This run uses the ASAP7 PDK with modified .lib files. The gates' delay, capacitance and power values were changed, so the results differ from those of the original ASAP7. The other PDK files (.lef, .gds, wire RC) are unchanged.

===== src/rtl/fbindct_pkg.sv =====
// Shared definitions for the fbindct BRAM arbiter: owner encoding, FSM states
// and a ceil(log2) helper used for counter sizing.
package fbindct_pkg;

  localparam logic [1:0] OWN_NONE = 2'd0;
  localparam logic [1:0] OWN_C0   = 2'd1;
  localparam logic [1:0] OWN_C1   = 2'd2;

  // State encoding doubles as the current owner of the BRAM port.
  typedef enum logic [1:0] {
    IDLE = OWN_NONE,
    OWN0 = OWN_C0,
    OWN1 = OWN_C1
  } state_e;

  function automatic int clogb2(input int n);
    int r;
    r = 0;
    while ((1 << r) < n) r = r + 1;
    return r;
  endfunction

endpackage


===== src/rtl/fbindct_rd_tag_pipe.sv =====
// Shift register of {valid, client} read tags; its output lines up with the
// BRAM read data of the beat that inserted the tag.
module fbindct_rd_tag_pipe #(
  parameter int DEPTH = 2
) (
  input  logic clk,
  input  logic rst,
  input  logic i_valid,
  input  logic i_client,
  output logic o_valid,
  output logic o_client
);

  logic [DEPTH-1:0] r_valid;
  logic [DEPTH-1:0] r_client;

  always_ff @(posedge clk) begin
    if (rst) begin
      r_valid  <= '0;
      r_client <= '0;
    end else begin
      r_valid  <= {r_valid[DEPTH-2:0], i_valid};
      r_client <= {r_client[DEPTH-2:0], i_client};
    end
  end

  assign o_valid  = r_valid[DEPTH-1];
  assign o_client = r_client[DEPTH-1];

endmodule


===== src/rtl/fbindct_bram_arbiter.sv =====
// Shares one BRAM port between the row-fetch reader (c0) and the coefficient
// store writer (c1): round-robin, bounded bursts, optional lock, tagged reads.
module fbindct_bram_arbiter
  import fbindct_pkg::*;
#(
  parameter int DATA_WIDTH   = 32,
  parameter int ADDR_WIDTH   = 13,
  parameter int MAX_BURST    = 8,
  parameter int READ_LATENCY = 1
) (
  input  logic                  clk,
  input  logic                  rst,
  input  logic                  c0_req,
  input  logic                  c0_we,
  input  logic                  c0_lock,
  input  logic [ADDR_WIDTH-1:0] c0_addr,
  input  logic [DATA_WIDTH-1:0] c0_wdata,
  output logic                  c0_ack,
  output logic                  c0_rvalid,
  input  logic                  c1_req,
  input  logic                  c1_we,
  input  logic                  c1_lock,
  input  logic [ADDR_WIDTH-1:0] c1_addr,
  input  logic [DATA_WIDTH-1:0] c1_wdata,
  output logic                  c1_ack,
  output logic                  c1_rvalid,
  output logic [DATA_WIDTH-1:0] rd_data,
  output logic [ADDR_WIDTH-1:0] bram_addr,
  output logic [DATA_WIDTH-1:0] bram_wrdata,
  output logic                  bram_en,
  output logic                  bram_we,
  input  logic [DATA_WIDTH-1:0] bram_rddata
);

  localparam int CNT_W = (clogb2(MAX_BURST) > 0) ? clogb2(MAX_BURST) : 1;
  localparam logic [CNT_W-1:0] LAST_BEAT = CNT_W'(MAX_BURST - 1);

  state_e                r_state;
  logic                  r_rr_ptr;
  logic [CNT_W-1:0]      r_beat_cnt;
  logic [ADDR_WIDTH-1:0] r_bram_addr;
  logic [DATA_WIDTH-1:0] r_bram_wrdata;
  logic                  r_bram_en;
  logic                  r_bram_we;

  logic                  w_own1;
  logic                  w_owned;
  logic                  w_req_x;
  logic                  w_req_y;
  logic                  w_lock_x;
  logic                  w_we_x;
  logic [ADDR_WIDTH-1:0] w_addr_x;
  logic [DATA_WIDTH-1:0] w_wdata_x;
  logic                  w_ack;
  logic                  w_last;
  state_e                w_other;
  logic                  w_tag_valid;
  logic                  w_tag_client;

  // x = current owner, y = the other client
  assign w_own1    = (r_state == OWN1);
  assign w_owned   = (r_state != IDLE);
  assign w_req_x   = w_own1 ? c1_req   : c0_req;
  assign w_req_y   = w_own1 ? c0_req   : c1_req;
  assign w_lock_x  = w_own1 ? c1_lock  : c0_lock;
  assign w_we_x    = w_own1 ? c1_we    : c0_we;
  assign w_addr_x  = w_own1 ? c1_addr  : c0_addr;
  assign w_wdata_x = w_own1 ? c1_wdata : c0_wdata;
  assign w_other   = w_own1 ? OWN0 : OWN1;
  assign w_ack     = w_owned & w_req_x;
  assign w_last    = (r_beat_cnt == LAST_BEAT);

  assign c0_ack = (r_state == OWN0) & c0_req;
  assign c1_ack = (r_state == OWN1) & c1_req;

  always_ff @(posedge clk) begin
    if (rst) begin
      r_state       <= IDLE;
      r_rr_ptr      <= 1'b0;
      r_beat_cnt    <= '0;
      r_bram_addr   <= '0;
      r_bram_wrdata <= '0;
      r_bram_en     <= 1'b0;
      r_bram_we     <= 1'b0;
    end else begin
      r_bram_en <= w_ack;
      r_bram_we <= w_ack & w_we_x;
      if (w_ack) begin
        r_bram_addr   <= w_addr_x;
        r_bram_wrdata <= w_wdata_x;
      end
      case (r_state)
        IDLE: begin
          if (c0_req && c1_req) r_state <= r_rr_ptr ? OWN1 : OWN0;
          else if (c0_req)      r_state <= OWN0;
          else if (c1_req)      r_state <= OWN1;
        end
        default: begin
          if (!w_req_x) begin
            r_state    <= w_req_y ? w_other : IDLE;
            r_beat_cnt <= '0;
            r_rr_ptr   <= ~w_own1;
          end else if (w_last) begin
            // Lock keeps ownership; the counter still wraps.
            r_beat_cnt <= '0;
            if (!w_lock_x) begin
              r_rr_ptr <= ~w_own1;
              if (w_req_y) r_state <= w_other;
            end
          end else begin
            r_beat_cnt <= r_beat_cnt + 1'b1;
          end
        end
      endcase
    end
  end

  fbindct_rd_tag_pipe #(
    .DEPTH (READ_LATENCY + 1)
  ) u_tag_pipe (
    .clk      (clk),
    .rst      (rst),
    .i_valid  (w_ack & ~w_we_x),
    .i_client (w_own1),
    .o_valid  (w_tag_valid),
    .o_client (w_tag_client)
  );

  assign c0_rvalid   = w_tag_valid & ~w_tag_client;
  assign c1_rvalid   = w_tag_valid &  w_tag_client;
  assign rd_data     = bram_rddata;
  assign bram_addr   = r_bram_addr;
  assign bram_wrdata = r_bram_wrdata;
  assign bram_en     = r_bram_en;
  assign bram_we     = r_bram_we;

endmodule

===== config.mk =====
export PLATFORM = asap7
export DESIGN_NAME = fbindct_bram_arbiter
export DESIGN_NICKNAME = d
export VERILOG_FILES = /design/src/rtl/fbindct_pkg.sv /design/src/rtl/fbindct_rd_tag_pipe.sv /design/src/rtl/fbindct_bram_arbiter.sv
export SDC_FILE = /design/constraint.sdc
export NUM_CORES = 1
export LEC_CHECK = 0
export BUFFER_PORTS_ARGS = -buffer_cell BUFx2_ASAP7_75t_R
export CORE_ASPECT_RATIO = 1.25
export CORE_UTILIZATION = 36
export CORNER = TC
export CTS_CLUSTER_SIZE = 10
export DETAILED_ROUTE_END_ITERATION = 10
export PLACE_DENSITY = 0.75
export RECOVER_POWER = 50
export SKIP_CTS_REPAIR_TIMING = 1
export SLEW_MARGIN = 40
export SYNTH_ARGS = -nofsm -noshare
export SYNTH_HDL_FRONTEND = slang
export SYNTH_SLANG_ARGS = --single-unit
export TC_NLDM_LIB_FILES = /design/modified/asap7sc7p5t_AO_RVT_TT_nldm_211120.lib /design/modified/asap7sc7p5t_INVBUF_RVT_TT_nldm_220122.lib /design/modified/asap7sc7p5t_OA_RVT_TT_nldm_211120.lib /design/modified/asap7sc7p5t_SIMPLE_RVT_TT_nldm_211120.lib /design/modified/asap7sc7p5t_SEQ_RVT_TT_nldm_220123.lib

===== constraint.sdc =====
# times in ps, capacitances in fF
create_clock -name clk -period 683 [get_ports clk]
set_clock_uncertainty 20 [all_clocks]
set_input_delay 68.3 -clock clk [delete_from_list [all_inputs] [get_ports clk]]
set_output_delay 68.3 -clock clk [all_outputs]
set_load 0.5 [all_outputs]

===== asap7_excerpts/config.mk =====
# From asap7/config.mk (excerpt)
# A value set with ?= is a default, which the design's own settings replace.
export DONT_USE_CELLS          = *x1p*_ASAP7* *xp*_ASAP7*
export DONT_USE_CELLS          += SDF* ICG*
export IO_PLACER_H             ?= M4
export IO_PLACER_V             ?= M5
export MIN_ROUTING_LAYER       ?= M2
export MIN_CLK_ROUTING_LAYER   ?= M4
export MAX_ROUTING_LAYER       ?= M7

===== asap7_excerpts/tech.lef =====
# From asap7/lef/asap7_tech_1x_201209.lef (excerpt)
LAYER M1
  TYPE ROUTING ;
  DIRECTION VERTICAL ;
  PITCH 0.036 ;
  WIDTH 0.018 ;
END M1
LAYER M2
  TYPE ROUTING ;
  DIRECTION HORIZONTAL ;
  WIDTH 0.018 ;
  PITCH 0.045 0.036 ;
END M2
LAYER M3
  TYPE ROUTING ;
  DIRECTION VERTICAL ;
  PITCH 0.036 ;
  WIDTH 0.018 ;
END M3
LAYER M4
  TYPE ROUTING ;
  DIRECTION HORIZONTAL ;
  PITCH 0.048 ;
  WIDTH 0.024 ;
END M4
LAYER M5
  TYPE ROUTING ;
  DIRECTION VERTICAL ;
  PITCH 0.048 ;
  WIDTH 0.024 ;
END M5
LAYER M6
  TYPE ROUTING ;
  DIRECTION HORIZONTAL ;
  PITCH 0.064 ;
  WIDTH 0.032 ;
END M6
LAYER M7
  TYPE ROUTING ;
  DIRECTION VERTICAL ;
  PITCH 0.064 ;
  WIDTH 0.032 ;
  TYPE ROUTING ;
  DIRECTION VERTICAL ;
END M7
# From asap7/lef/asap7sc7p5t_28_R_1x_220121a.lef (excerpt)
SITE asap7sc7p5t
  CLASS CORE ;
  SIZE 0.054 BY 0.270 ;
END asap7sc7p5t

===== asap7_excerpts/setRC.tcl =====
# From asap7/setRC.tcl (excerpt)
# kohm/um and fF/um, for estimates until the routed wires are extracted.
set_layer_rc -layer M2 -resistance 4.62311E-02 -capacitance 1.84542E-01
set_layer_rc -layer M3 -resistance 3.63251E-02 -capacitance 1.53955E-01
set_layer_rc -layer M4 -resistance 2.03083E-02 -capacitance 1.89434E-01
set_layer_rc -layer M5 -resistance 1.93005E-02 -capacitance 1.71593E-01
set_layer_rc -layer M6 -resistance 1.18619E-02 -capacitance 1.76146E-01
set_layer_rc -layer M7 -resistance 1.25311E-02 -capacitance 1.47030E-01
set_wire_rc -signal -resistance 3.23151E-02 -capacitance 1.73323E-01
set_wire_rc -clock -resistance 5.13971E-02 -capacitance 1.44549E-01

===== asap7_excerpts/modified/cells.lib =====
/* Modified .lib (not the original ASAP7 values) */
/* An excerpt, not the whole library; the values are the modified ones that the flow read. It holds,
   for a selection of cell families, the type with the most instances after synthesis of the first
   run. It also covers part of the worst setup path after synthesis of the first run. Delay tables
   are given for some arcs of that path, cut to the rows and columns near its slews and loads. Where
   several tables fit an arc's edges, the slowest sets its delay; tables that set no delay on this
   path are left out. The other tables are samples, cut to their first index points. All files have
   the units and conditions of the first. Everything else is left out. */
/* /design/modified/asap7sc7p5t_AO_RVT_TT_nldm_211120.lib (modified) */
library (asap7sc7p5t_AO_RVT_TT_nldm_211120) {
  delay_model : table_lookup;
  capacitive_load_unit (1,ff);
  leakage_power_unit : "1pW";
  time_unit : "1ps";
  voltage_unit : "1V";
  nom_voltage : 0.7;
  lu_table_template (delay_template_7x7_x1) {
    variable_1 : input_net_transition;
    variable_2 : total_output_net_capacitance;
  }
  power_lut_template (power_template_7x7_x1) {
    variable_1 : input_transition_time;
    variable_2 : total_output_net_capacitance;
  }
  cell (AO221x1_ASAP7_75t_R) {
    area : 0.1458;
    leakage_power () {
      value : 119.552;
    }
    pin (Y) {
      direction : output;
      function : "(A1 * A2) + (B1 * B2) + (C)";
      timing () {
        related_pin : "B1";
        timing_sense : positive_unate;
        timing_type : combinational;
        when : "(A1 * !A2 * B2 * !C)";
        cell_fall (delay_template_7x7_x1) {
          index_1 ("5, 10, 20, 40");
          index_2 ("0.72, 1.44");
          values ( \
            "47.5873, 53.9469", \
            "49.8059, 56.1451", \
            "54.522, 60.8542", \
            "64.7717, 71.2023" \
          );
        }
      }
      internal_power () {
        related_pin : "C";
        when : "(!A1 * !A2 * !B1 * !B2)";
        rise_power (power_template_7x7_x1) {
          index_1 ("5, 10");
          index_2 ("0.72, 1.44, 2.88");
          values ( \
            "0.132693, 0.138028, 0.143037", \
            "0.129505, 0.134611, 0.139972" \
          );
        }
      }
    }
    pin (A1) {
      direction : input;
      capacitance : 0.604045;
      rise_capacitance : 0.595099;
      fall_capacitance : 0.604045;
    }
    pin (A2) {
      direction : input;
      capacitance : 0.560136;
      rise_capacitance : 0.557302;
      fall_capacitance : 0.560136;
    }
    pin (B1) {
      direction : input;
      capacitance : 0.66283;
      rise_capacitance : 0.662586;
      fall_capacitance : 0.66283;
    }
    pin (B2) {
      direction : input;
      capacitance : 0.620741;
      rise_capacitance : 0.620741;
      fall_capacitance : 0.613638;
    }
    pin (C) {
      direction : input;
      capacitance : 0.616522;
      rise_capacitance : 0.608323;
      fall_capacitance : 0.616522;
    }
  }
}
/* /design/modified/asap7sc7p5t_INVBUF_RVT_TT_nldm_220122.lib (modified) */
library (asap7sc7p5t_INVBUF_RVT_TT_nldm_211120) {
  lu_table_template (delay_template_7x7_x1) {
    variable_1 : input_net_transition;
    variable_2 : total_output_net_capacitance;
  }
  power_lut_template (power_template_7x7_x1) {
    variable_1 : input_transition_time;
    variable_2 : total_output_net_capacitance;
  }
  cell (BUFx12f_ASAP7_75t_R) {
    area : 0.26244;
    pin (Y) {
      direction : output;
      function : "A";
      timing () {
        related_pin : "A";
        timing_sense : positive_unate;
        timing_type : combinational;
        cell_fall (delay_template_7x7_x1) {
          index_1 ("20, 40");
          index_2 ("5.76, 11.52, 23.04");
          values ( \
            "31.3526, 34.772, 40.4699", \
            "40.0038, 43.5361, 49.3915" \
          );
        }
      }
    }
    pin (A) {
      direction : input;
      capacitance : 2.62403;
      rise_capacitance : 2.62403;
      fall_capacitance : 2.62238;
    }
  }
  cell (BUFx2_ASAP7_75t_R) {
    area : 0.0729;
    leakage_power () {
      value : 230.56;
    }
    pin (Y) {
      direction : output;
      function : "A";
      internal_power () {
        related_pin : "A";
        rise_power (power_template_7x7_x1) {
          index_1 ("5, 10, 20");
          index_2 ("1.44, 2.88, 5.76");
          values ( \
            "0.161627, 0.169357, 0.176336", \
            "0.158238, 0.165325, 0.173229", \
            "0.151182, 0.155706, 0.160781" \
          );
        }
      }
    }
    pin (A) {
      direction : input;
      capacitance : 0.598392;
      rise_capacitance : 0.598392;
      fall_capacitance : 0.598338;
    }
  }
  cell (INVx1_ASAP7_75t_R) {
    area : 0.04374;
    leakage_power () {
      value : 105.387;
    }
    pin (Y) {
      direction : output;
      function : "!A";
    }
    pin (A) {
      direction : input;
      capacitance : 0.539337;
      rise_capacitance : 0.539337;
      fall_capacitance : 0.539093;
    }
  }
  cell (INVx2_ASAP7_75t_R) {
    area : 0.05832;
    pin (Y) {
      direction : output;
      function : "!A";
      timing () {
        related_pin : "A";
        timing_sense : negative_unate;
        timing_type : combinational;
        cell_fall (delay_template_7x7_x1) {
          index_1 ("40, 80");
          index_2 ("1.44, 2.88, 5.76");
          values ( \
            "16.1277, 22.1116, 31.0163", \
            "21.0424, 29.3198, 41.7798" \
          );
        }
      }
    }
    pin (A) {
      direction : input;
      capacitance : 1.03774;
      rise_capacitance : 1.03774;
      fall_capacitance : 1.0367;
    }
  }
}
/* /design/modified/asap7sc7p5t_OA_RVT_TT_nldm_211120.lib (modified) */
library (asap7sc7p5t_OA_RVT_TT_nldm_211120) {
  lu_table_template (delay_template_7x7_x1) {
    variable_1 : input_net_transition;
    variable_2 : total_output_net_capacitance;
  }
  cell (OA211x2_ASAP7_75t_R) {
    area : 0.11664;
    leakage_power () {
      value : 210.733;
    }
    pin (Y) {
      direction : output;
      function : "(A1 * B * C) + (A2 * B * C)";
      timing () {
        related_pin : "B";
        timing_sense : positive_unate;
        timing_type : combinational;
        when : "(A1 * A2 * C)";
        cell_fall (delay_template_7x7_x1) {
          index_1 ("10, 20");
          index_2 ("1.44, 2.88");
          values ( \
            "66.3037, 73.5806", \
            "72.2444, 79.4862" \
          );
        }
      }
    }
    pin (A1) {
      direction : input;
      capacitance : 0.429521;
      rise_capacitance : 0.425148;
      fall_capacitance : 0.429521;
    }
    pin (A2) {
      direction : input;
      capacitance : 0.454879;
      rise_capacitance : 0.454653;
      fall_capacitance : 0.454879;
    }
    pin (B) {
      direction : input;
      capacitance : 0.346555;
      rise_capacitance : 0.346555;
      fall_capacitance : 0.341043;
    }
    pin (C) {
      direction : input;
      capacitance : 0.35592;
      rise_capacitance : 0.35592;
      fall_capacitance : 0.348353;
    }
  }
}
/* /design/modified/asap7sc7p5t_SIMPLE_RVT_TT_nldm_211120.lib (modified) */
library (asap7sc7p5t_SIMPLE_RVT_TT_nldm_211120) {
  lu_table_template (delay_template_7x7_x1) {
    variable_1 : input_net_transition;
    variable_2 : total_output_net_capacitance;
  }
  cell (AND3x1_ASAP7_75t_R) {
    area : 0.08748;
    leakage_power () {
      value : 108.821;
    }
    pin (Y) {
      direction : output;
      function : "(A * B * C)";
      timing () {
        related_pin : "A";
        timing_sense : positive_unate;
        timing_type : combinational;
        cell_rise (delay_template_7x7_x1) {
          index_1 ("5, 10");
          index_2 ("0.72, 1.44, 2.88");
          values ( \
            "26.0648, 30.5659, 38.2635", \
            "27.6068, 32.1642, 39.7734" \
          );
        }
      }
    }
    pin (A) {
      direction : input;
      capacitance : 0.566165;
      rise_capacitance : 0.565538;
      fall_capacitance : 0.566165;
    }
    pin (B) {
      direction : input;
      capacitance : 0.530894;
      rise_capacitance : 0.530894;
      fall_capacitance : 0.519457;
    }
    pin (C) {
      direction : input;
      capacitance : 0.530198;
      rise_capacitance : 0.530198;
      fall_capacitance : 0.517706;
    }
  }
  cell (NAND2x2_ASAP7_75t_R) {
    area : 0.1458;
    leakage_power () {
      value : 193.419;
    }
    pin (Y) {
      direction : output;
      function : "(!A) + (!B)";
      timing () {
        related_pin : "A";
        timing_sense : negative_unate;
        timing_type : combinational;
        cell_rise (delay_template_7x7_x1) {
          index_1 ("5, 10");
          index_2 ("1.44, 2.88, 5.76");
          values ( \
            "11.4419, 14.812, 21.156", \
            "13.3217, 16.6458, 23.1879" \
          );
        }
      }
    }
    pin (A) {
      direction : input;
      capacitance : 1.88361;
      rise_capacitance : 1.88361;
      fall_capacitance : 1.81059;
    }
    pin (B) {
      direction : input;
      capacitance : 1.99873;
      rise_capacitance : 1.99738;
      fall_capacitance : 1.99873;
    }
  }
  cell (NOR3x1_ASAP7_75t_R) {
    area : 0.16038;
    leakage_power () {
      value : 176.13;
    }
    pin (Y) {
      direction : output;
      function : "(!A * !B * !C)";
      timing () {
        related_pin : "A";
        timing_sense : negative_unate;
        timing_type : combinational;
        cell_rise (delay_template_7x7_x1) {
          index_1 ("5, 10");
          index_2 ("0.72, 1.44, 2.88");
          values ( \
            "14.9363, 19.8063, 29.2662", \
            "17.1315, 22.1365, 31.5262" \
          );
        }
      }
    }
    pin (A) {
      direction : input;
      capacitance : 1.15794;
      rise_capacitance : 1.15794;
      fall_capacitance : 1.15523;
    }
    pin (B) {
      direction : input;
      capacitance : 1.12482;
      rise_capacitance : 1.07973;
      fall_capacitance : 1.12482;
    }
    pin (C) {
      direction : input;
      capacitance : 1.08698;
      rise_capacitance : 1.03712;
      fall_capacitance : 1.08698;
    }
  }
  cell (OR2x2_ASAP7_75t_R) {
    area : 0.08748;
    leakage_power () {
      value : 163.703;
    }
    pin (Y) {
      direction : output;
      function : "(A) + (B)";
    }
    pin (A) {
      direction : input;
      capacitance : 0.587792;
      rise_capacitance : 0.574731;
      fall_capacitance : 0.587792;
    }
    pin (B) {
      direction : input;
      capacitance : 0.604086;
      rise_capacitance : 0.604086;
      fall_capacitance : 0.602688;
    }
  }
  cell (OR3x1_ASAP7_75t_R) {
    area : 0.08748;
    pin (Y) {
      direction : output;
      function : "(A) + (B) + (C)";
      timing () {
        related_pin : "B";
        timing_sense : positive_unate;
        timing_type : combinational;
        cell_fall (delay_template_7x7_x1) {
          index_1 ("10, 20, 40");
          index_2 ("2.88, 5.76");
          values ( \
            "41.1415, 52.2579", \
            "43.7266, 54.8447", \
            "48.6651, 59.8194" \
          );
        }
      }
    }
    pin (A) {
      direction : input;
      capacitance : 0.68615;
      rise_capacitance : 0.68615;
      fall_capacitance : 0.683718;
    }
    pin (B) {
      direction : input;
      capacitance : 0.641552;
      rise_capacitance : 0.628422;
      fall_capacitance : 0.641552;
    }
    pin (C) {
      direction : input;
      capacitance : 0.641884;
      rise_capacitance : 0.627529;
      fall_capacitance : 0.641884;
    }
  }
}
/* /design/modified/asap7sc7p5t_SEQ_RVT_TT_nldm_220123.lib (modified) */
library (asap7sc7p5t_SEQ_RVT_TT_nldm_220123) {
  lu_table_template (delay_template_7x7) {
    variable_1 : input_net_transition;
    variable_2 : total_output_net_capacitance;
  }
  power_lut_template (passive_power_template_7x1) {
    variable_1 : input_transition_time;
  }
  cell (DFFHQNx1_ASAP7_75t_R) {
    area : 0.2916;
    leakage_power () {
      value : 422.716;
    }
    pin (QN) {
      direction : output;
      function : "IQN";
      timing () {
        related_pin : "CLK";
        timing_sense : non_unate;
        timing_type : rising_edge;
        cell_rise (delay_template_7x7) {
          index_1 ("5, 10");
          index_2 ("2.88, 5.76");
          values ( \
            "60.8888, 74.4625", \
            "62.6564, 76.2283" \
          );
        }
      }
    }
    pin (CLK) {
      direction : input;
      capacitance : 0.479483;
      rise_capacitance : 0.479212;
      fall_capacitance : 0.479483;
      internal_power () {
        when : "(!D * !QN)";
        fall_power (passive_power_template_7x1) {
          index_1 ("5, 10, 20");
          values ( \
            "0.711558, 0.707302, 0.699987" \
          );
        }
      }
    }
    pin (D) {
      direction : input;
      capacitance : 0.56441;
      rise_capacitance : 0.56441;
      fall_capacitance : 0.561263;
    }
    ff (IQN,IQNN) {
      clocked_on : "CLK";
      next_state : "!D";
    }
  }
}

# results with the modified .lib
# Word level (Yosys, flattened, before mapping)

Index checks and enable logic that the tools add are counted.

Logic and storage cells: 57
Input port bits: 130
Latch bits: 0
Memory bits (writable): 0
Output and inout port bits: 83
Memories: 0
Register bits: 57
ROM bits: 0

Bitwise logic cells: 11
Add/subtract/negate cells: 1
Reduce and logical (&&, ||, !) cells: 5
Eq/ne operators: 9
$mul: 0
Mux-type cells: 22
Order comparisons: 0
Div/mod/pow operators: 0
Shifts and indexed selects: 0

Operator list:

| kind                                                                   | count |
|---|---|
| 32-bit two-way mux                                                     | 1 |
| 2-bit two-way mux                                                      | 11 |
| 13-bit two-way mux                                                     | 1 |
| 1-bit AND                                                              | 7 |
| 1-bit two-way mux                                                      | 7 |
| 3-bit two-way mux                                                      | 2 |
| 3-bit by 1-bit != test with 1-bit output (second input constant)       | 2 |
| 4-bit != test (second input constant)                                  | 1 |
| 1-bit inverter                                                         | 4 |
| 4-bit AND reduction                                                    | 1 |
| 3-bit by 1-bit adder with 3-bit output (second input constant)         | 1 |
| 3-bit equality test (second input constant)                            | 1 |
| 3-bit by 2-bit != test with 1-bit output (second input constant)       | 1 |
| 3-bit AND reduction                                                    | 1 |
| 2-bit by 1-bit equality test with 1-bit output (second input constant) | 1 |
| 2-bit equality test (second input constant)                            | 1 |
| 2-bit logical NOT                                                      | 1 |
| 2-bit by 1-bit != test with 1-bit output (second input constant)       | 1 |
| 2-bit != test (second input constant)                                  | 1 |
| 2-bit nonzero test                                                     | 1 |
| 1-bit logical AND                                                      | 1 |

# Logic depth before layout (Yosys ltp)

Gate-level depths: netlist of the first run.

Word-level depth: 7
Mapped depth: 7
Gate-level depth less buffers: 5

# Hierarchy

A second synthesis of the first run with hierarchy kept.

Cells, all modules: 450
Area total of the unflattened synthesis: 49.412 sq um

By module, submodules not included:

| module               | area an instance (sq um) | seq. area each (sq um) | cells each | times used |
|---|---|---|---|---|
| fbindct_bram_arbiter | 47.633                   | 15.455                 | 439        | 1 |
| fbindct_rd_tag_pipe  | 1.779                    | 1.166                  | 11         | 1 |

# Least setup slack after synthesis of the first run

Ideal clock, no wire load.

Kind: register to register
Start: reg r_state[0]
End: reg r_bram_addr[10] (netlist: bram_addr[10])
Data arrival time: 356.0 ps
Setup slack: 300.9 ps
Path buffers: 3
Stages on the path, launching flop included: 8
Path through: DFFHQNx1 -> INVx2 -> OR3x1 -> BUFx6f -> BUFx12f -> AO221x1 -> OA211x2 -> BUFx3

Cells in the longest elaborated chain, start to end: 3
Elaborated cells on any way between the ends: 5
Those cells by class: eq/ne: 1; mux: 2; bitwise: 1; reduce/logical: 1

Ends and longest elaborated chain:

| what                   | RTL line                    | RTL |
|---|---|---|
| from (decl)            | fbindct_bram_arbiter.sv:38  | `state_e r_state;` |
| from (signal assigned) | fbindct_bram_arbiter.sv:94  | `if (c0_req && c1_req) r_state <= r_rr_ptr ? OWN1 : OWN0;` |
| from (signal assigned) | fbindct_bram_arbiter.sv:100 | `r_state <= w_req_y ? w_other : IDLE;` |
| from (signal assigned) | fbindct_bram_arbiter.sv:108 | `if (w_req_y) r_state <= w_other;` |
| 2-bit equality test    | fbindct_bram_arbiter.sv:61  | `assign w_own1 = (r_state == OWN1);` |
| 1-bit two-way mux      | fbindct_bram_arbiter.sv:63  | `assign w_req_x = w_own1 ? c1_req : c0_req;` |
| 1-bit AND              | fbindct_bram_arbiter.sv:70  | `assign w_ack = w_owned & w_req_x;` |
| to (signal assigned)   | fbindct_bram_arbiter.sv:89  | `r_bram_addr <= w_addr_x;` |
| to (decl)              | fbindct_bram_arbiter.sv:41  | `logic [ADDR_WIDTH-1:0] r_bram_addr;` |

Parallel ways exist; a longest one is shown, timed or not.
A chain may end at the register's enable or synchronous reset.

# Worst setup path in the final report of the first run

Start: reg r_state[1]
End: reg r_bram_wrdata[3] (netlist: bram_wrdata[3])

Cells in the longest elaborated chain, start to end: 3
Elaborated cells on any way between the ends: 5
Those cells by class: eq/ne: 1; mux: 2; bitwise: 1; reduce/logical: 1

Ends and longest elaborated chain:

| what                 | RTL line                   | RTL |
|---|---|---|
| 2-bit equality test  | fbindct_bram_arbiter.sv:61 |  |
| 1-bit two-way mux    | fbindct_bram_arbiter.sv:63 |  |
| 1-bit AND            | fbindct_bram_arbiter.sv:70 |  |
| to (signal assigned) | fbindct_bram_arbiter.sv:90 | `r_bram_wrdata <= w_wdata_x;` |
| to (decl)            | fbindct_bram_arbiter.sv:42 | `logic [DATA_WIDTH-1:0] r_bram_wrdata;` |

Parallel ways exist; a longest one is shown, timed or not.

# Use of the excerpt's cells after synthesis of the first run

Cells by type:

| cell                          | count | area of all instances (sq um) |
|---|---|---|
| BUFx2                         | 100   | 7.290 |
| DFFHQNx1                      | 57    | 16.621 |
| INVx1                         | 56    | 2.449 |
| AND3x1                        | 53    | 4.636 |
| AO221x1                       | 47    | 6.853 |
| OA211x2                       | 46    | 5.365 |
| NOR3x1                        | 4     | 0.642 |
| NAND2x2                       | 2     | 0.292 |
| INVx2                         | 2     | 0.117 |
| BUFx12f                       | 1     | 0.262 |
| OR2x2                         | 1     | 0.087 |
| OR3x1                         | 1     | 0.087 |
| types not in the excerpt (14) | 38    | 3.835 |
| total                         | 408   | 48.537 |

# Slew, load and delay along the worst setup path after synthesis of the first run

Ideal clock, no wire load.

Kind: register to register
Clock arrival at the launching flip-flop: 0.0 ps

Arcs:

| cell     | pins    | edge in and out | slew at the input (ps) | fanout | output load (fF) | arc delay (ps) |
|---|---|---|---|---|---|---|
| DFFHQNx1 | CLK->QN | rise->rise      | 0.0                    | 4      | 4.23             | 65.5 |
| INVx2    | A->Y    | rise->fall      | 49.2                   | 4      | 2.55             | 22.3 |
| OR3x1    | B->Y    | fall->fall      | 24.7                   | 4      | 3.14             | 45.9 |
| BUFx6f   | A->Y    | fall->fall      | 30.1                   | 10     | 9.68             | 42.3 |
| BUFx12f  | A->Y    | fall->fall      | 23.4                   | 10     | 6.29             | 33.2 |
| AO221x1  | B1->Y   | fall->fall      | 13.3                   | 1      | 0.34             | 48.0 |
| OA211x2  | B->Y    | fall->fall      | 17.8                   | 1      | 0.71             | 67.3 |
| BUFx3    | A->Y    | fall->fall      | 23.5                   | 1      | 0.56             | 31.5 |

Data arrival time: 356.0 ps
Required time: 656.9 ps
Setup slack: 300.9 ps

# results with the modified .lib
==> results of run 1 <==
[area by class of cell]
type | instances | share of cell area [%]
sequential | 57 | 29.3
tap | 94 | 4.82
inverter | 58 | 4.51
clock buffer | 12 | 2.64
timing repair buffer | 164 | 22.2
clock inverter | 4 | 0.590
multi-input combinational | 179 | 35.9
[Yosys cell counts, drive strengths merged]
cell and count:
AO221 48, OR2 1, OA211 46, AND3 53, NOR3 4, AO32 1
OA21 1, AOI221 1, AND2 5, NOR2 3, DFFHQN 57, AO22 1
OAI21 1, AO21 8, OR3 1, INV 58, AND5 1, BUF 114
NAND2 4
[worst max path at each step]
| stage | cells after the start | end | start |
|---|---|---|---|
| 2_1_floorplan | 7 | bram_addr[10] | r_state[0] |
| 3_3_place_gp | 7 | r_state[0] | c1_req |
| 3_5_place_dp | 7 | r_state[0] | c1_req |
| 4_1_cts | 4 | bram_wrdata[7] | r_state[1] |
| 5_1_grt | 5 | bram_wrdata[7] | r_state[1] |
| 6_report | 5 | bram_wrdata[3] | r_state[1] |
[critical path, cell delays in order, from the launching register on]
cell	delay, ps
DFFHQNx1	87
INVx2	75
BUFx3	91
AND3x1	37
AO221x1	56
OA211x2	72
[flip-flops by register name, summed over array words and instances, names as in the netlist]
signal,cells
u_tag_pipe.r_valid,2
u_tag_pipe.r_client,2
r_rr_ptr,1
bram_we,1
bram_addr,13
bram_en,1
r_beat_cnt,3
r_state,2
bram_wrdata,32
[power groups by stage]
| stage | registers [mW] | clock network (mW) | logic, mW |
|---|---|---|---|
| floorplan | 0.150 | 0 | 0.0614 |
| global placement | 0.151 | 0 | 0.0692 |
| detailed placement | 0.151 | 0 | 0.0702 |
| CTS | 0.145 | 0.0814 | 0.0705 |
| global route | 0.146 | 0.0847 | 0.0769 |
| finish | 0.145 | 0.0798 | 0.0732 |
[metal layers]
layer | vias to the layer above | wire, µm | track usage [%]
M7 | - | 0 | 0
M1 | 1492 | - | -
M4 | 147 | 144 | 2.97
M3 | 374 | 530 | 14.4
M6 | 0 | 5 | 0.494
M2 | 1960 | 378 | 14.3
M5 | 18 | 101 | 4.53
[cells by family after synthesis]
logic type      share of synthesized area [%]
simple gates                             13.9
flops                                    34.2
compound gates                           28.3
buf+inv                                  23.6
[placed cells by master (no fill, tap or decap)]
| cell type | n |
|---|---|
| BUFx2 | 149 |
| INVx1 | 57 |
| DFFHQNx1 | 56 |
| AND3x1 | 53 |
| AO221x1 | 47 |
| OA211x2 | 46 |
| BUFx4 | 9 |
| BUFx3 | 9 |
| AO21x1 | 8 |
| AND2x2 | 5 |
| NOR3x1 | 4 |
| BUFx10 | 4 |
| BUFx6f | 4 |
| NOR2x1 | 3 |
| NAND2x1 | 3 |
| INVx2 | 2 |
| INVx5 | 2 |
| OR3x1 | 1 |
| OA21x2 | 1 |
| AND5x1 | 1 |
| AO221x2 | 1 |
| AO22x1 | 1 |
| AO32x1 | 1 |
| NAND2x2 | 1 |
| AOI221x1 | 1 |
| OR2x2 | 1 |
| OAI21x1 | 1 |
| BUFx8 | 1 |
| INVx4 | 1 |
| DFFHQNx2 | 1 |
==> flow_summary.ini, run 1 <==
[critical_path]
path_max_fanout = 27
r2r_start = r_state[1]
r2r_setup_slack_ps = 227
crit_path_end_kind = flop
worst-setup-path-type = reg2reg
crit_arrival_ps = 526
r2r-end = bram_wrdata[3]
startpoint_type = flop
cp.required_ps = 753
rr_worst_depth = 5

[detailed_routing]
drt_pass1_iterations = 4
route.detailed.drc = 0
routed_wl_mm = 1.16
antenna_left = 0
drt_iter0_markers = 221
routed_via_density = 7.03
wl_per_cell_um = 2.04
vias = 3991

[clocking]
cts_buffers = 9
clkTransAtPathRegs_ps = 32
htreeDepth = 3
cts_sinks = 57
clk_latency_ps = 95
cts_root_buf = BUFx4
clockBufferDepth = 2
tritoncts = done

[sta]
relSlewSlack_pct = 59.3
final-max-slew-violation-count = 0
finalHoldViolCount = 0
fin_crit_sh_pct = 66.8
whs_ps = 25.0
grt_setup_unrepaired = false
fin_ws_ps = 227
setup_viol = 0
tightest_slew_ps = 130
fin_tns_setup_ps = 0
timing.fmax_ghz = 2.19
period_minus_slack_ps = 456

[min_path]
whs_endpoint = u_tag_pipe.r_valid[1]
hold_path_class = in2reg
hold_depth = 3
hold_start = rst

[logic_synthesis]
synth.cell_area_um2 = 48.5
syn_area_per_cell_um2 = 0.119
yosysSeqAreaShare_pct = 34.2
synth-seq-cells = 57
synth_warnings = 1
yosysTopAreaCell = DFFHQNx1
yosys.area.top_type_share_pct = 34.2
synth_cell_types = 26
netlist_top_cells_area = DFFHQNx1 34%, BUFx2 15%, AO221x1 14%
synth_cells = 408
syn_nets = 538

[place]
globalplace.congestion = 0.545
dp.cells = 543
post-dp-hpwl_um = 825
port-buffer-count = 148
dp_slack_ps = 201
place_area_um2 = 53.8

[finish]
final_cells = 568
multiInputGateArea_um2 = 20.4
fin_area_um2 = 56.8
area_growth_pct = 17.1
fin_nets = 599
diodes = 0
nFillCells = 680
drive_gt1_share_pct = 50.0
regArea_um2 = 16.6
final_util_pct = 43.4

[grt]
grt_first_pass_wirelength_mm = 1.78
grtUsageTotal_pct = 7.41
grt-ovfl-total = 0
grt_max_degree = 57
first_global_vias = 3885

[run_status]
status = completed

[pwr]
power_uw = 298
cellPowerDensity_nw_per_um2 = 5250
p_switching_uw = 76.3
pwr-share-clk_pct = 26.7
combPwrFrac_pct = 24.5
power.internal_uw = 222
p_leak_nw = 80.2
vdd_drop_max_uv = 1570
p_sw_share_pct = 25.6
p_seq_share_pct = 48.7

[die]
die_area_um2 = 186
core_um2 = 131
die_h_um = 15.0
io_pins = 213
num_rows = 47
initial_core_util_pct = 37.1
die_w_um = 12.4

[run]
drv_cap = 0
No activity file was read; power rests on OpenSTA's default activity.
==> run 2, diff against run 1 <==
--- a/config.mk
+++ b/config.mk
@@ -11,7 +11,7 @@
 export CORNER = TC
 export CTS_CLUSTER_SIZE = 10
 export DETAILED_ROUTE_END_ITERATION = 10
-export PLACE_DENSITY = 0.75
+export PLACE_DENSITY = 0.77
 export RECOVER_POWER = 50
 export SKIP_CTS_REPAIR_TIMING = 1
 export SLEW_MARGIN = 40
==> constraint.sdc (replaced) <==
# times in ps, capacitances in fF
create_clock -name clk -period 400 [get_ports clk]
set_clock_uncertainty 20 [all_clocks]
set_input_delay 40 -clock clk [delete_from_list [all_inputs] [get_ports clk]]
set_output_delay 40 -clock clk [all_outputs]
set_load 0.5 [all_outputs]
# results with the modified .lib
==> run 2 against run 1 <==
Compared with the run above: clock-buffer cell count rose by 3; total power is 76% higher; utilization grew 0.61 points; worst setup slack got worse by 210 ps; final cell count is 0.88% higher; critical path depth unchanged; first-iteration DRC count decreased by 18%; global-route usage rose by 0.14 points; sequential cell count stayed put; non-clock buffer count rose by 5; design area increased by 1.4%; critical endpoint is now c1_ack.
==> flow_summary.ini, run 2 (synthesized netlist as in run 1, its figures left out) <==
[sta]
grt_setup_unrepaired = false
timing.fmax_ghz = 2.61
setup_viol = 0
tightest_slew_ps = 78.3
finalHoldViolCount = 0
relSlewSlack_pct = 75.5
fin_crit_sh_pct = 95.6
period_minus_slack_ps = 382
final-max-slew-violation-count = 0

[grt]
grt_first_pass_wirelength_mm = 1.81
grt_max_degree = 47
grt-ovfl-total = 0
first_global_vias = 3865
grtUsageTotal_pct = 7.56

[critical_path]
crit_arrival_ps = 322
crit_path_end_kind = output port
slowest_stage = DFFHQNx2
cp.required_ps = 340
path_max_fanout = 10
path_cells = INVx2, OR3x2, BUFx6f, INVx2, BUFx2
crit_buf_inv = 4
worst-setup-path-type = reg2out
critPathMaxStageDelay_ps = 70
critical-path-top-delay-family = buffers and inverters
path_common_cell = INVx2
startpoint_type = flop

[finish]
final_util_pct = 44.0
final_cell_mix = 152 x BUFx2, 56 x INVx1, 55 x DFFHQNx1
drive_gt1_share_pct = 51.4
area_growth_pct = 18.8
largest_reg_flops = 32
final_common_cell = BUFx2
diodes = 0
fin_nets = 604

[min_path]
hold_path_class = in2reg

[clocking]
cts_sinks = 57
clkTransAtPathRegs_ps = 28
clockBufferDepth = 2
htreeDepth = 3
clk_latency_ps = 92
cts_root_buf = BUFx4
tritoncts = done
cts_buffers = 9

[detailed_routing]
routed_via_density = 6.81
wl_per_cell_um = 2.03
routed_wl_mm = 1.16
drt_iter0_markers = 181
drt_pass1_iterations = 4
route.detailed.drc = 0
vias = 3900
route.m3.wl_um = 549
antenna_left = 0
wl_m4_um = 130
wl_m2_um = 385

[pwr]
vdd_drop_max_uv = 2550
power_uw = 524
p_leak_nw = 82.7
cellPowerDensity_nw_per_um2 = 9080

[place]
globalplace.congestion = 0.556
port-buffer-count = 148
post-dp-hpwl_um = 847

[die]
die_w_um = 12.4
die_h_um = 15.0
core_um2 = 131
num_rows = 47
initial_core_util_pct = 37.1
die_area_um2 = 186
io_pins = 213

[run]
drv_cap = 0

[run_status]
status = completed
[run 2: changes by cell type in the layout (fill, tap and decap cells not counted), sizes merged]
| cell | previous run | this run |
|---|---|---|
| BUF | 176 | 184 |
| INV | 62 | 59 |
[run 2: metrics by stage]
stage	std cells	TNS, ps	setup slack [ps]	hold slack [ps]	area [µm²]
finish	573	0	17.6	3.61	57.6
floorplan	408	0	17.9	32.5	48.5
global placement	549	-968	-25.5	33.8	54.6
detailed placement	549	-1172	-30.3	33.8	54.6
CTS	565	-1306	-33.1	-27.9	56.7
global route	573	0	3.95	0.0910	57.6
[run 2: cell type report]
| type | count | area (µm²) |
|---|---|---|
| Fill cell | 693 | 73.2 |
| Clock buffer | 15 | 2.03 |
| Sequential cell | 57 | 16.7 |
| Timing Repair Buffer | 169 | 13.1 |
| Multi-Input combinational cell | 179 | 20.5 |
| Tap cell | 94 | 2.74 |
| Clock inverter | 1 | 0.0437 |
| Inverter | 58 | 2.60 |
[run 2: worst paths after layout]
check	from	end	slack [ps]	cells after the start
setup reg to reg	r_state[0]	bram_wrdata[21]	25	5
hold / removal	rst	u_tag_pipe.r_client[1]	4	3
setup / recovery	r_state[0]	c1_ack	18	5
hold reg to reg	u_tag_pipe.r_client[0]	u_tag_pipe.r_client[1]	33	1
[run 2: power by group]
part / leakage (nW) / internal (mW) / switching, mW / total, mW
combinational: 54.5 / 0.0687 / 0.0579 / 0.127
sequential: 23.6 / 0.242 / 0.00579 / 0.248
clock: 4.52 / 0.0878 / 0.0610 / 0.149
total: 82.7 / 0.399 / 0.125 / 0.524
[run 2: layer usage]
metal  up-vias  part of all wire, %  global-route usage [%]
M7           -                    0                       0
M6           0                 0.34                   0.423
M5          20                  8.1                    4.03
M4         140                   11                    3.40
M3         290                   47                    14.8
M2        1948                   33                    14.7
M1        1502                    -                       -
[run 2: worst reg2reg max path, stage by stage, from the launching register on]
cell	delay (ps)
DFFHQNx2	70
INVx2	21
OR3x2	54
BUFx6f	52
AO221x1	82
OA211x2	70
==> run 3, diff against run 2 <==
--- a/config.mk
+++ b/config.mk
@@ -5,13 +5,14 @@
 export SDC_FILE = /design/constraint.sdc
 export NUM_CORES = 1
 export LEC_CHECK = 0
+export ABC_AREA = 1
 export BUFFER_PORTS_ARGS = -buffer_cell BUFx2_ASAP7_75t_R
 export CORE_ASPECT_RATIO = 1.25
 export CORE_UTILIZATION = 36
 export CORNER = TC
 export CTS_CLUSTER_SIZE = 10
 export DETAILED_ROUTE_END_ITERATION = 10
-export PLACE_DENSITY = 0.77
+export PLACE_DENSITY = 0.75
 export RECOVER_POWER = 50
 export SKIP_CTS_REPAIR_TIMING = 1
 export SLEW_MARGIN = 40
# results with the modified .lib
==> run 3 against run 2 <==
Compared with the run above: worst setup slack lost 12 ps; utilization up 3.7 points; first-iteration DRC count is 38% lower; worst hold slack lost 0.066 ps; sequential share of layout area shrank 6.1 points; clock power shrank 19%.
==> flow_summary.ini, run 3 <==
[critical_path]
critical-path-top-delay-family = simple AND/OR/NAND/NOR gates
path_common_cell = NAND2x2
r2r_start = r_state[1]
slowest_stage = DFFHQNx1
crit_path_end_kind = flop
rr_worst_depth = 11
crit_buf_inv = 5
r2r-end = bram_wrdata[26]
worst-setup-path-type = reg2reg
path_cells = INVx3, NAND2x2, INVx4, NAND2x2, NAND2x2, NAND2x2, BUFx10, NAND2x1, INVx1, OR3x1, INVx2
r2r_setup_slack_ps = 6
critPathMaxStageDelay_ps = 64
crit_arrival_ps = 454
cp.required_ps = 460
path_max_fanout = 33
startpoint_type = flop

[grt]
grt_first_pass_wirelength_mm = 1.75
grt_max_degree = 51
grtUsageTotal_pct = 6.63
first_global_vias = 4152
grt-ovfl-total = 0

[logic_synthesis]
ys.flop_type = DFFHQNx1
synth-async-reset-ratio_pct = 0
yosysMostFrequentCell = NAND2x1
yosysTopAreaCell = DFFHQNx1
synth.cell_area_um2 = 55.4
synth_warnings = 1
synth-seq-cells = 57
syn_area_per_cell_um2 = 0.101
syn_nets = 678
netlist_top_cells_area = DFFHQNx1 30%, NAND2x1 24%, INVx1 8.5%
synth_cells = 548
yosys.area.top_type_share_pct = 30.0
yosysSeqAreaShare_pct = 30.0
synth_cell_types = 20
synth_commonest_cells = 152 x NAND2x1, 108 x INVx1, 57 x DFFHQNx1

[finish]
final_cell_mix = 240 x BUFx2, 152 x NAND2x1, 110 x INVx1
fin_area_um2 = 72.8
largest_reg_flops = 32
final_common_cell = BUFx2
diodes = 0
fin_nets = 882
area_growth_pct = 31.4
final_cells = 858
final_util_pct = 47.8
drive_gt1_share_pct = 42.2

[clocking]
htreeDepth = 3
clockBufferDepth = 2
cts_root_buf = BUFx4
tritoncts = done
clk_latency_ps = 93
cts_buffers = 9
clkTransAtPathRegs_ps = 28
cts_sinks = 57

[sta]
final-max-slew-violation-count = 0
relSlewSlack_pct = 57.7
fin_crit_sh_pct = 98.6
tightest_slew_ps = 135
period_minus_slack_ps = 394
finalHoldViolCount = 0
setup_viol = 0
fin_tns_setup_ps = 0
timing.fmax_ghz = 2.54
grt_setup_unrepaired = true
fin_ws_ps = 5.54

[die]
initial_core_util_pct = 36.4
core_um2 = 152
die_area_um2 = 208
io_pins = 213
die_h_um = 15.9
num_rows = 51
die_w_um = 13.1

[place]
dp_slack_ps = -22.9
post-dp-hpwl_um = 847
globalplace.congestion = 0.527
dp.cells = 751
place_area_um2 = 64.4
port-buffer-count = 148

[pwr]
p_leak_nw = 99.8
cellPowerDensity_nw_per_um2 = 9780
vdd_drop_max_uv = 4330

[min_path]
hold_path_class = in2reg
hold_start = c1_we
hold_depth = 4
whs_endpoint = u_tag_pipe.r_valid[0]

[detailed_routing]
wl_per_cell_um = 1.44
drt_iter0_markers = 112
antenna_left = 0
vias = 4511
route.detailed.drc = 0
drt_pass1_iterations = 3
routed_wl_mm = 1.24
routed_via_density = 5.26

[run]
drv_cap = 0

[run_status]
status = completed
==> run 3: worst reg2reg max path: cells and delay by family (launching register included) <==
family                 cells  stage delay, ps
and+or+nand+nor            6             166
buffers and inverters      5             131
DFF                        1              64
==> run 3: worst max path at each step <==
stage	startpoint	to	slack, ps	cells after the start
detailed placement	r_state[1]	r_state[0]	-23	13
floorplan	r_state[1]	bram_wrdata[6]	27	12
CTS	r_state[1]	r_state[0]	-25	13
global route	r_state[1]	bram_wrdata[26]	-5	11
global placement	r_state[1]	r_state[0]	-19	13
finish	r_state[1]	bram_wrdata[26]	6	11
==> run 3: area by class of cell <==
type	instances	area, µm²
clock buffer	11	1.30
clock inverter	4	0.262
fill	801	79.6
inverter	154	7.54
multi-input combinational	279	25.4
sequential	57	16.6
tap	102	2.97
timing repair buffer	251	18.7
==> run 3: logic make-up (layout without fill, tap and decap cells) <==
logic type | after synthesis | after routing | synth area share (%)
AOI/OAI and AO/OA | 10 | 10 | 2.08
buffers and inverters | 212 | 420 | 24.2
DFF | 57 | 57 | 30.0
and+or+nand+nor | 268 | 268 | 43.5
xor gates and xnor gates | 1 | 1 | 0.289
==> run 3: power breakdown <==
| group | leakage (nW) | internal [mW] | switching, mW |
|---|---|---|---|
| sequential | 23.4 | 0.276 | 0.0204 |
| clock | 3.26 | 0.0577 | 0.0618 |
| combinational | 73.2 | 0.133 | 0.163 |
==> run 3: per-layer routing <==
layer | global-route usage (%) | vias to the layer above | wire, µm
M1 | - | 1956 | -
M2 | 12.3 | 2151 | 393
M3 | 13.8 | 240 | 628
M4 | 2.53 | 150 | 99
M5 | 3.66 | 14 | 114
M6 | 0.221 | 0 | 2
M7 | 0 | - | 0
==> run 3: stage by stage <==
step,total power [mW],hold slack [ps]
after floorplan,0.544,32.5
after global placement,0.587,32.8
after detailed placement,0.588,33.4
after CTS,0.702,-13.7
after global routing,0.742,0.536
final,0.712,3.55
